$ cat config.mk
export PLATFORM = ihp-sg13g2
export DESIGN_NAME = bram_arbiter
export DESIGN_NICKNAME = d
export VERILOG_FILES = /design/src/rtl/bram_arbiter.sv
export SDC_FILE = /design/constraint.sdc
export NUM_CORES = 1
export LEC_CHECK = 0
export BUFFER_PORTS_ARGS = -buffer_cell sg13g2_buf_2
export CAP_MARGIN = 5
export CORE_UTILIZATION = 30
export DETAILED_ROUTE_END_ITERATION = 10
export GPL_TIMING_DRIVEN = 0
export HOLD_SLACK_MARGIN = 0.15
export SLEW_MARGIN = 20
export SYNTH_ARGS = -nofsm -noshare
export SYNTH_HDL_FRONTEND = slang
export SYNTH_SLANG_ARGS = --single-unit
$ cat constraint.sdc
create_clock -name clk -period 1 [get_ports clk]
set_input_delay 0.2 -clock clk [delete_from_list [all_inputs] [get_ports clk]]
set_output_delay 0.2 -clock clk [all_outputs]
set_load 0.03 [all_outputs]
$ cat src/rtl/bram_arbiter.sv
// Two-port arbiter in front of the single-port byte-enabled bram: fetch port A (read-only), data port B (read/write).
// Optional A starvation guard compiled in with `define BRAM_ARB_STARVE_EN.
module bram_arbiter #(
  parameter int unsigned ADDR_WIDTH = 12,
  parameter int unsigned MAX_WAIT   = 4
) (
  input  logic                  clk,
  input  logic                  reset,
  input  logic                  a_req,
  input  logic [ADDR_WIDTH-3:0] a_addr,
  output logic                  a_gnt,
  output logic                  a_rvalid,
  output logic [31:0]           a_rdata,
  input  logic                  b_req,
  input  logic [ADDR_WIDTH-3:0] b_addr,
  input  logic [3:0]            b_we,
  input  logic [31:0]           b_wdata,
  output logic                  b_gnt,
  output logic                  b_rvalid,
  output logic [31:0]           b_rdata,
  output logic [ADDR_WIDTH-3:0] mem_addr,
  output logic [3:0]            mem_cs_n,
  output logic [3:0]            mem_we_n,
  output logic [31:0]           mem_wdata,
  input  logic [31:0]           mem_rdata
);

  typedef struct packed {
    logic vld;
    logic owner_b;
  } rtag_t;

  logic  w_a_pri;
  logic  w_a_gnt;
  logic  w_b_gnt;
  logic  w_b_wr;
  logic  w_a_rvalid;
  logic  w_b_rvalid;
  rtag_t r_rtag;
  logic [31:0] r_a_hold;
  logic [31:0] r_b_hold;

`ifdef BRAM_ARB_STARVE_EN
  localparam int unsigned WAIT_W = (MAX_WAIT < 1) ? 1 : $clog2(MAX_WAIT + 1);
  localparam logic [WAIT_W-1:0] WAIT_MAX = WAIT_W'(MAX_WAIT);

  logic [WAIT_W-1:0] r_wait_a;

  // NOTE: reset is synchronous, so it lives inside the clocked branch; all state uses <= to avoid ordering races.
  always_ff @(posedge clk) begin
    if (reset) begin
      r_wait_a <= '0;
    end else if (a_req && !w_a_gnt) begin
      if (r_wait_a != WAIT_MAX) r_wait_a <= r_wait_a + WAIT_W'(1);
    end else begin
      r_wait_a <= '0;
    end
  end

  assign w_a_pri = (r_wait_a == WAIT_MAX);
`else
  assign w_a_pri = 1'b0;
`endif

  // B wins by default; A wins only once its wait counter has saturated.
  assign w_b_gnt = !reset && b_req && !(a_req && w_a_pri);
  assign w_a_gnt = !reset && a_req && !w_b_gnt;
  assign w_b_wr  = |b_we;

  assign a_gnt = w_a_gnt;
  assign b_gnt = w_b_gnt;

  // NOTE: every output gets an idle default first so no path through this block can infer a latch.
  always_comb begin
    mem_addr  = '0;
    mem_cs_n  = 4'b1111;
    mem_we_n  = 4'b1111;
    mem_wdata = '0;
    if (w_a_gnt) begin
      mem_addr = a_addr;
      mem_cs_n = 4'b0000;
    end else if (w_b_gnt) begin
      mem_addr = b_addr;
      if (w_b_wr) begin
        mem_cs_n  = ~b_we;
        mem_we_n  = ~b_we;
        mem_wdata = b_wdata;
      end else begin
        mem_cs_n = 4'b0000;
      end
    end
  end

  always_ff @(posedge clk) begin
    if (reset) begin
      r_rtag <= '0;
    end else begin
      r_rtag.vld     <= w_a_gnt || (w_b_gnt && !w_b_wr);
      r_rtag.owner_b <= w_b_gnt;
    end
  end

  // Gating with reset drops a return whose grant preceded a reset cycle.
  assign w_a_rvalid = r_rtag.vld && !r_rtag.owner_b && !reset;
  assign w_b_rvalid = r_rtag.vld &&  r_rtag.owner_b && !reset;

  always_ff @(posedge clk) begin
    if (reset) begin
      r_a_hold <= '0;
      r_b_hold <= '0;
    end else begin
      if (w_a_rvalid) r_a_hold <= mem_rdata;
      if (w_b_rvalid) r_b_hold <= mem_rdata;
    end
  end

  assign a_rvalid = w_a_rvalid;
  assign b_rvalid = w_b_rvalid;
  assign a_rdata  = w_a_rvalid ? mem_rdata : r_a_hold;
  assign b_rdata  = w_b_rvalid ? mem_rdata : r_b_hold;

endmodule

# Word-level counts from Yosys, hierarchy flattened
# Cells that the tools add are included.
# totals
reg_bits	66
input_bits	92
output_inout_bits	118
# classes
n_reduce_logical	14
muxes	13
bitwise_logic	1
# ops
operator	n
$mux W32	5
$mux W4	6
$mux W10	2
$logic_and A1 B1 Y1	8
$logic_not A1 Y1	4
$not A4 Y4	1
$reduce_or A4 Y1	1
$logic_or A1 B1 Y1	1

# Logic depth before layout (Yosys ltp)
# Gate-level depths: netlist of the first run.
# depth
word_depth	5
ltp_mapped	5
ltp_nobuf	4

# Worst setup path before layout of the first run
# No wires, ideal clock.
# synth_path
path_kind	input to output
startpoint	input reset
endpoint	output mem_cs_n[0]
path_stages	4
slack_ns	-0.139
arrival_ns	0.939
required_time_ns	0.800
path_cell_list	nand2b_2 > inv_1 > buf_1 > a221oi_1
# synth_between
elab_chain_cells	5
# synth_rtl
element	line	rtl
start: declaration	8	input logic reset,
$logic_not A1 Y1 *	66	assign w_b_gnt = !reset && b_req && !(a_req && w_a_pri);
$logic_and A1 B1 Y1 *	66	
net b_gnt	18	output logic b_gnt,
$logic_not A1 Y1	67	assign w_a_gnt = !reset && a_req && !w_b_gnt;
$logic_and A1 B1 Y1	67	
$mux W4 *	79	if (w_a_gnt) begin
end: declaration	22	output logic [3:0] mem_cs_n,
# The timed path passes the listed nets; every way through them passes the cells marked *.

# Final worst setup path of the first run
# layout_path
startpoint	register r_rtag[1] in the netlist's numbering
endpoint	output a_rdata[19]
# layout_between
elab_chain_cells	3
# layout_rtl
element	line	rtl
start: declaration	39	rtag_t r_rtag;
$logic_and A1 B1 Y1 (2 in series)	104	assign w_a_rvalid = r_rtag.vld && !r_rtag.owner_b && !reset;
$mux W32	-	
end: declaration	13	output logic [31:0] a_rdata,
# No other way between the ends.

==> impl_metrics.csv, run 1 <==
group,metric,value,unit
drt,viasPerCell,4.95,
die,rows,39,
yosys,synth-compound-area-share,2.93,%
grt,grt.total_usage,8.23,%
clocking,cts_buffers,17,
grt,antenna_found_initial,0,
hold_path,min_path_type,"primary input to flip-flop",
clocking,root_buffer,"buf_8",
worst_setup_path,path_cells,"inv_2 -> nor3_2 -> buf_8 -> buf_16 -> buf_16 -> buf_16 -> mux2_1 -> buf_4",
run,drv_cap,0,
drt,drc_errors,0,
die,die_h,185,µm
grt,grt.overflow.total,0,
timing,max_freq,0.707,GHz
yosys,netlist_area,6740,µm²
layout,final.fill_count,985,
yosys,synth-simple-area-share,16.3,%
worst_setup_path,cp-end-kind,"primary output",
grt,grt_pass1_vias,4025,
clocking,cts_tree,"built",
drt,dr.pass1.iters,4,
pwr,peakVddDrop,0.00610,V
drt,wire_per_inst,29.6,µm
timing,clock_skew,0.0113,ns
pwr,finalPower,8.45,mW
placed_design,globalplace.congestion,0.657,
timing,setup_tns,-32.95,ns
timing,tightest_slew,0.202,ns
timing,setup_viol,156,
yosys,synth_comb_area_leader,"multiplexers",
yosys,avgSynthCellArea,20.5,µm²
clocking,cts_buffer_depth,2,
worst_setup_path,startpoint_type,"flip-flop",
yosys,synth_mux_area_share,25.8,%
yosys,synth_cells,329,
clocking,cts.sinks,66,
timing,setup_ws,-0.414,ns
worst_setup_path,critPathKind,"flip-flop to primary output",
layout,area_growth,106,%
run_status,outcome,"complete, but fails checks",
pwr,powerDensity,608,nW/µm²
run_status,violations,"max-fanout violations, negative setup slack",
timing,relSlewSlack,91.9,%
worst_setup_path,slowest_delay,0.19,ns
timing,layout_min_cycle_time,1.41,ns
grt,grt_pass1_wl,30700,µm
drt,drt_iter0_drc,206,
yosys,ys_seq_elements,66,
worst_setup_path,cp_common_cell,"buf_16",
yosys,ys_seq_area_share,48.0,%
worst_setup_path,cp_max_fo,8,
die,die_area,34200,µm²
worst_setup_path,arrival,1.21,ns
pwr,p_leak,710,nW
timing,rsz0062_at_grt,"true",
drt,routed_wirelength,22500,µm
worst_setup_path,slowest_stage,"dfrbpq_1",
timing,min_period_over_period,141,%
layout,insertedDiodeCount,0,
timing,slew_viol_final,0,
clocking,clkTransAtPathRegs,0.03,ns
die,tap_cells,0,
timing,hold_violations,0,
placed_design,port-buffer-count,209,
yosys,ys_warn_count,1,
drt,vias,3767,
clocking,clkLatencyLatePin,0.30,ns
drt,ant_nets,0,
die,dieWidth,185,µm
yosys,synth_xor_area_share,0,%
yosys,ys.flop_type,"dfrbpq_1",
layout,layout-drive-gt1-share,41.9,%
yosys,ys_types,20,
die,coreArea,22000,µm²
grt,grt_max_degree,17,
timing,drv_fanout,1,
clocking,htreeDepth,4,
die,initial_core_util,30.6,%
die,io_pins,210,
layout,nNetsFinal,841,
worst_setup_path,cp.required,0.80,ns
placed_design,dp_hpwl,14800,µm
[state kept, by name, indices dropped and copies added (netlist names)]
name / count
r_a_hold: 32
r_b_hold: 32
r_rtag: 2
[power breakdown]
part	internal, mW	switching, mW
clock network	2.43	1.03
registers	3.65	0.0163
logic	0.774	0.537
total	6.86	1.59
[final cells by class]
| cell class | count | area [µm²] | area share, % |
|---|---|---|---|
| clock inverter | 14 | 76.2 | 0.548 |
| clock buffer | 17 | 749 | 5.39 |
| tie | 66 | 479 | 3.45 |
| inverter | 9 | 68.9 | 0.496 |
| sequential | 66 | 3240 | 23.3 |
| buffer | 23 | 635 | 4.57 |
| timing repair buffer | 337 | 5550 | 39.9 |
| multi-input combinational | 229 | 3100 | 22.3 |
[cell usage after synthesis (3+ instances only)]
cell type  instances  share of area (%)
a21o_1            11                2.1
dfrbpq_1          66                 48
mux2_1            96                 26
inv_1              9               0.73
nor2b_1           64                8.6
nand2_1            4               0.43
buf_16             3                2.0
buf_2              8                1.1
a221oi_1           4               0.86
and2_1            42                5.7
buf_8              6                2.1
buf_1              6               0.65
[logic make-up after synthesis]
group                  after synthesis
AOI/OAI and AO/OA                   15
buffers and inverters               33
DFF                                 66
muxes                               96
other                                1
and+or+nand+nor                    118
[per-stage QoR]
step                area (µm²)  std cells  util, %  setup slack, ns  hold slack, ns
floorplan                 7230        394        -          0.00680           0.307
global placement          9120        603     41.5           -0.225           0.372
detailed placement        9270        623     42.1           -0.788           0.372
CTS                      12800        747     58.2           -0.447           0.200
global route             13900        761     63.2           -0.476           0.208
finish                   13900        761     63.2           -0.414           0.214
[cells in the final DEF (no fill, tap or decap), types with 7 or more instances in the layout]
master         count
nor2b_2            7
and2_2             7
dlygate4sd3_1     32
mux2_1            94
inv_1             20
and2_1            35
buf_2            103
a21o_1            11
buf_8            112
buf_1             56
buf_16            44
nor2b_1           57
dfrbpq_1          65
tiehi             66
buf_4             30
[timing repair]
item / in CTS / in global routing
hold buffers: 32 / 0
resized for setup: 227 / 129
pin swaps: 17 / 32
setup buffers: 61 / 30
hold endpoints to repair: 32 / 0
cloned: 0 / 0
endpoints found under the setup margin: 170 / 160
[metal layers]
metal | global-route usage [%] | vias up | wire [µm]
Metal4 | 0 | 0 | 508
Metal1 | - | 1947 | -
Metal5 | 0 | - | 0
Metal3 | 13.0 | 73 | 9650
Metal2 | 20.7 | 1747 | 12300
[final timing paths]
path                startpoint           end  slack [ns]  cells past startpoint
setup / recovery     r_rtag[1]   a_rdata[19]       -0.41                      8
hold / removal           reset   r_a_hold[3]        0.21                      4
setup reg to reg     r_rtag[1]  r_b_hold[12]       -0.10                      8
hold reg to reg   r_a_hold[14]  r_a_hold[14]        0.38                      2
[worst max-delay path: cells and delay by family, from the launching register on]
| kind | cells | cell delay (ns) |
|---|---|---|
| AND/OR/NAND/NOR | 1 | 0.11 |
| multiplexers | 1 | 0.17 |
| flip-flops | 1 | 0.19 |
| buffers and inverters | 6 | 0.45 |
Note: power is estimated with default switching activity, not from simulation.
==> run 2, diff against run 1 <==
--- a/config.mk
+++ b/config.mk
@@ -9,7 +9,6 @@
 export CAP_MARGIN = 5
 export CORE_UTILIZATION = 30
 export DETAILED_ROUTE_END_ITERATION = 10
-export GPL_TIMING_DRIVEN = 0
 export HOLD_SLACK_MARGIN = 0.15
 export SLEW_MARGIN = 20
 export SYNTH_ARGS = -nofsm -noshare
==> constraint.sdc (replaced) <==
create_clock -name clk -period 1.7 [get_ports clk]
set_input_delay 0.34 -clock clk [delete_from_list [all_inputs] [get_ports clk]]
set_output_delay 0.34 -clock clk [all_outputs]
set_load 0.03 [all_outputs]
==> run 2 against run 1 <==
The run ends with max-fanout violations unresolved. Setup slack better by 0.53 ns. Die area unchanged. Core utilization is 18 points lower. First-iteration DRC count decreased by 48%. Highest routed layer is now Metal3. Global-route usage decreased by 1.7 points. Clock skew down 0.0076 ns. Combinational power is 66% lower. Sequential power is 41% lower. Register-to-register slack gained 0.73 ns.
==> impl_metrics.csv, run 2 (synthesis results as in run 1) <==
group,metric,value,unit
run_status,outcome,"complete, but fails checks",
run_status,violations,"max-fanout violations",
die,initial_core_util,30.6,%
timing,max_freq,0.633,GHz
worst_setup_path,cp.required,1.36,ns
worst_setup_path,r2r_start,"r_rtag[1]",
run,drv_cap,0,
pwr,peakVddDrop,0.00994,V
layout,insertedDiodeCount,0,
timing,layout_min_cycle_time,1.58,ns
layout,final_common_cell,"buf_2",
die,tap_cells,0,
layout,top_regs,"r_a_hold: 32 flops, r_b_hold: 32 flops, r_rtag: 2 flops",
timing,drv_fanout,1,
hold_path,worstHoldPathCells,3,
timing,rsz0062_at_grt,"false",
placed_design,dp_hpwl,13800,µm
die,dieWidth,185,µm
worst_setup_path,arrival,1.24,ns
clocking,cts_buffers,17,
worst_setup_path,path_cells,"inv_1 -> nor3_2 -> buf_8 -> buf_2 -> mux2_1 -> buf_2",
drt,wire_per_inst,25.2,µm
layout,area_growth,47.4,%
clocking,ctsResizeCount,0,
worst_setup_path,reg2reg_depth,6,
placed_design,place_inst,623,
grt,grt.overflow.total,0,
layout,layoutNonFillerInstCount,654,
worst_setup_path,cp_max_fo,7,
worst_setup_path,cp_num_buf_inv,4,
clocking,cts_setup_buffers,0,
timing,clock_skew,0.00369,ns
worst_setup_path,cp-end-kind,"primary output",
grt,grt_pass1_vias,3604,
grt,grt_pass1_wl,24900,µm
timing,tightest_slew,0.169,ns
placed_design,globalplace.congestion,0.641,
drt,routed_wirelength,16500,µm
layout,final-seq-area,3230,µm²
grt,grt_max_degree,17,
worst_setup_path,startpoint_type,"flip-flop",
worst_setup_path,slowest_delay,0.18,ns
clocking,clkLatencyLatePin,0.29,ns
timing,slew_viol_final,0,
layout,nNetsFinal,734,
clocking,cts_tree,"built",
die,die_h,185,µm
timing,setup_tns,0,ns
drt,drc_errors,0,
timing,setup_viol,0,
layout,layout-drive-gt1-share,37.2,%
worst_setup_path,critPathKind,"flip-flop to primary output",
clocking,cts.sinks,66,
timing,min_period_over_period,92.9,%
timing,relSlewSlack,93.3,%
die,coreArea,22000,µm²
die,die_area,34200,µm²
drt,drt_iter0_drc,107,
grt,antenna_found_initial,0,
grt,grt.total_usage,6.57,%
placed_design,port-buffer-count,209,
worst_setup_path,rr_endpoint,"r_a_hold[29]",
timing,hold_violations,0,
pwr,powerDensity,465,nW/µm²
clocking,holdBufCountCts,0,
clocking,clkTransAtPathRegs,0.03,ns
die,io_pins,210,
worst_setup_path,slowest_stage,"dfrbpq_1",
drt,viasPerCell,4.69,
drt,ant_nets,0,
worst_setup_path,cp_common_cell,"buf_2",
hold_path,min-delay-start,"b_req",
die,rows,39,
pwr,p_leak,821,nW
clocking,root_buffer,"buf_8",
layout,final_cell_mix,"buf_2, mux2_1, dfrbpq_1, tiehi, nor2b_1",
layout,final.fill_count,1332,
layout,multiInputGateArea,3040,µm²
hold_path,hold_end,"r_rtag[0]",
worst_setup_path,path_delay_family,"buffers and inverters",
drt,dr.pass1.iters,3,
drt,vias,3069,
worst_setup_path,r2r_setup_slack,0.63,ns
clocking,cts_buffer_depth,2,
hold_path,min_path_type,"primary input to flip-flop",
clocking,htreeDepth,4,
layout,final_util,45.1,%
==> run 2: cell count changes in the layout (fill, tap and decap cells not counted), sizes merged <==
cell / before / now
dlygate4sd3: 32 / 0
buf: 345 / 270
==> run 2: final cells by class <==
class,count,area share (%)
clock buffers,17,7.54
clock inverters,14,0.767
inverters,9,0.493
multi-input cells,229,30.6
flip-flops and latches,66,32.6
tie cells,66,4.82
repair buffers,253,23.2
==> run 2: power by group <==
| group | internal, mW | total (mW) | switching (mW) |
|---|---|---|---|
| registers | 2.15 | 2.16 | 0.00935 |
| clock network | 1.43 | 2.01 | 0.584 |
| logic | 0.202 | 0.446 | 0.244 |
| total | 3.78 | 4.62 | 0.837 |
==> run 2: worst max-delay path by stage <==
stage / depth (start not counted) / startpoint / endpoint
5_1_grt: 6 / r_rtag[1] / a_rdata[30]
4_1_cts: 6 / r_rtag[1] / a_rdata[27]
3_5_place_dp: 8 / reset / r_a_hold[17]
2_1_floorplan: 4 / reset / mem_cs_n[0]
6_report: 6 / r_rtag[1] / a_rdata[27]
3_3_place_gp: 6 / reset / a_rdata[29]
==> run 2: per-layer routing <==
layer | vias up | global-route usage [%] | wire length (µm)
Metal5 | - | 0 | 0
Metal4 | 0 | 0 | 0
Metal1 | 1728 | - | -
Metal2 | 1341 | 14.7 | 8240
Metal3 | 0 | 11.8 | 8230
==> run 2: metrics by stage <==
step	hold WS (ns)	power, mW	area (µm²)	worst slack (ns)
final	0.244	4.62	9930	0.120
after global routing	0.232	4.77	9930	0.00618
after CTS	0.232	4.67	9930	0.0804
after detailed placement	0.374	2.62	9110	0.128
after global placement	0.373	2.62	9110	0.172
after floorplan	0.362	2.43	7210	0.281
==> run 2: worst register-to-register path: cells and delay by family, from the launching register on <==
family / cells / stage delay, ns
mux: 1 / 0.17
simple gates: 1 / 0.17
flops: 1 / 0.18
buf+inv: 4 / 0.43
==> run 3, diff against run 2 <==
--- a/config.mk
+++ b/config.mk
@@ -7,9 +7,10 @@
 export LEC_CHECK = 0
 export BUFFER_PORTS_ARGS = -buffer_cell sg13g2_buf_2
 export CAP_MARGIN = 5
-export CORE_UTILIZATION = 30
+export CORE_UTILIZATION = 51
 export DETAILED_ROUTE_END_ITERATION = 10
 export HOLD_SLACK_MARGIN = 0.15
+export PLACE_DENSITY = 0.87
 export SLEW_MARGIN = 20
 export SYNTH_ARGS = -nofsm -noshare
 export SYNTH_HDL_FRONTEND = slang
==> run 3 against run 2 <==
The run still ends with max-fanout violations unresolved. Combinational power up 0.9%. Largest power group unchanged. Setup slack worse by 0.026 ns. Largest cell class unchanged. Hold slack worse by 0.029 ns. Clock-buffer cell count unchanged. Non-clock buffer count down 6.
==> impl_metrics.csv, run 3 (synthesis results as in run 1) <==
group,metric,value,unit
run_status,outcome,"complete, but fails checks",
run_status,violations,"max-fanout violations",
placed_design,dp_hpwl,14200,µm
timing,fin_hold_ws,0.215,ns
clocking,cts_buffer_depth,2,
drt,drc_errors,0,
timing,hold_violations,0,
layout,top_regs,"r_a_hold: 32 flops, r_b_hold: 32 flops, r_rtag: 2 flops",
grt,grt_use_metal3,17.1,%
drt,drt_iter0_drc,133,
die,rows,30,
worst_setup_path,rr_endpoint,"r_b_hold[23]",
timing,layout_min_cycle_time,1.61,ns
worst_setup_path,arrival,1.27,ns
die,initial_core_util,52.0,%
grt,grt.busiest_layer,"Metal2",
worst_setup_path,reg2reg_depth,5,
worst_setup_path,cp-end-kind,"primary output",
grt,grt_pass1_wl,25300,µm
drt,viasPerCell,4.91,
clocking,clkTransAtPathRegs,0.03,ns
timing,clock_skew,0.00227,ns
timing,drv_fanout,1,
hold_path,min-delay-start,"b_req",
layout,layout-drive-gt1-share,37.7,%
timing,rsz0062_at_grt,"true",
pwr,finalPower,3.79,mW
placed_design,port-buffer-count,209,
die,die_h,150,µm
timing,setup_viol,0,
hold_path,min_path_type,"primary input to flip-flop",
die,dieWidth,150,µm
clocking,clkLatencyLatePin,0.33,ns
worst_setup_path,cp.required,1.36,ns
worst_setup_path,cp_max_fo,8,
layout,final_cell_mix,"buf_2, mux2_1, dfrbpq_1, tiehi, nor2b_1",
timing,slew_viol_final,0,
die,tap_cells,0,
hold_path,hold_end,"r_rtag[0]",
layout,final_common_cell,"buf_2",
grt,grt_pass1_vias,3579,
die,io_pins,210,
timing,tightest_slew,0.210,ns
clocking,cts_buffers,17,
layout,final_area,9560,µm²
timing,setup_tns,0,ns
timing,relSlewSlack,91.6,%
worst_setup_path,slowest_stage,"buf_4",
grt,antenna_found_initial,0,
worst_setup_path,critPathKind,"flip-flop to primary output",
clocking,cts.sinks,66,
drt,vias,3183,
pwr,powerDensity,397,nW/µm²
pwr,peakVddDrop,0.00838,V
placed_design,placedInstanceArea,9060,µm²
drt,wl_metal2,8600,µm
layout,final_util,73.8,%
die,die_area,22500,µm²
worst_setup_path,r2r_setup_slack,0.66,ns
clocking,root_buffer,"buf_4",
worst_setup_path,slowest_delay,0.19,ns
layout,area_growth,41.8,%
pwr,p_leak,282,nW
drt,routed_wirelength,16800,µm
grt,grt.overflow.total,0,
drt,ant_nets,0,
timing,max_freq,0.622,GHz
drt,wire_per_inst,25.9,µm
grt,use_metal4,0,%
die,coreArea,13000,µm²
clocking,cts_tree,"built",
clocking,htreeDepth,4,
grt,grt_max_degree,17,
run,drv_cap,0,
hold_path,worstHoldPathCells,3,
drt,dr.pass1.iters,4,
timing,min_period_over_period,94.5,%
drt,wl_metal3,7980,µm
layout,nNetsFinal,728,
worst_setup_path,startpoint_type,"flip-flop",
placed_design,globalplace.congestion,0.681,
grt,gr-usage-metal2,24.5,%
worst_setup_path,r2r_start,"r_rtag[0]",
layout,insertedDiodeCount,0,
worst_setup_path,path_cells,"inv_1 -> nor3_2 -> buf_4 -> buf_8 -> mux2_1 -> buf_2",
grt,grt.total_usage,10.2,%
clocking,holdBufCountCts,0,
drt,wl_metal4,203,µm
clocking,cts_setup_buffers,0,
[run 3: cell count changes in the layout (fill, tap and decap cells not counted), sizes merged]
cell and delta:
buf -6
[run 3: worst max-delay path, delay by kind of cell, from the launching register on]
| kind | cells | cell delay (ns) |
|---|---|---|
| multiplexers | 1 | 0.16 |
| AND/OR/NAND/NOR | 1 | 0.15 |
| flip-flops | 1 | 0.18 |
| buffers and inverters | 4 | 0.44 |
[run 3: repair_timing]
action,in CTS,in global routing
endpoints found under the hold margin,0,0
setup endpoints to repair,0,24
resized for setup,0,5
[run 3: layout make-up]
class	instances	area, µm²
fill	597	3400
sequential	66	3230
multi-input combinational	229	3040
timing repair buffer	247	2290
tie	66	479
clock buffer	17	392
clock inverter	14	76.2
inverter	9	49.0
[run 3: per-layer routing]
layer   part of all wire [%]  vias to the layer above
Metal5                     0                        -
Metal4                   1.2                        0
Metal1                     -                     1709
Metal3                    48                       54
Metal2                    51                     1420
[run 3: stage by stage]
step | setup slack, ns | std cells
6_report | 0.0936 | 648
5_1_grt | -0.0117 | 648
4_1_cts | 0.00951 | 648
3_5_place_dp | 0.121 | 617
3_3_place_gp | 0.163 | 617
2_1_floorplan | 0.281 | 394
[run 3: how the worst max path moves through the flow]
stage	from	to	depth (start not counted)
5_1_grt	r_rtag[1]	a_rdata[26]	6
3_3_place_gp	reset	b_rdata[10]	6
3_5_place_dp	reset	a_rdata[20]	6
4_1_cts	r_rtag[1]	a_rdata[20]	6
6_report	r_rtag[1]	a_rdata[26]	6
2_1_floorplan	reset	mem_cs_n[0]	4
[run 3: power breakdown]
part           switching [mW]  internal [mW]
sequential            0.00961           2.14
clock                   0.455          0.732
combinational           0.248          0.203
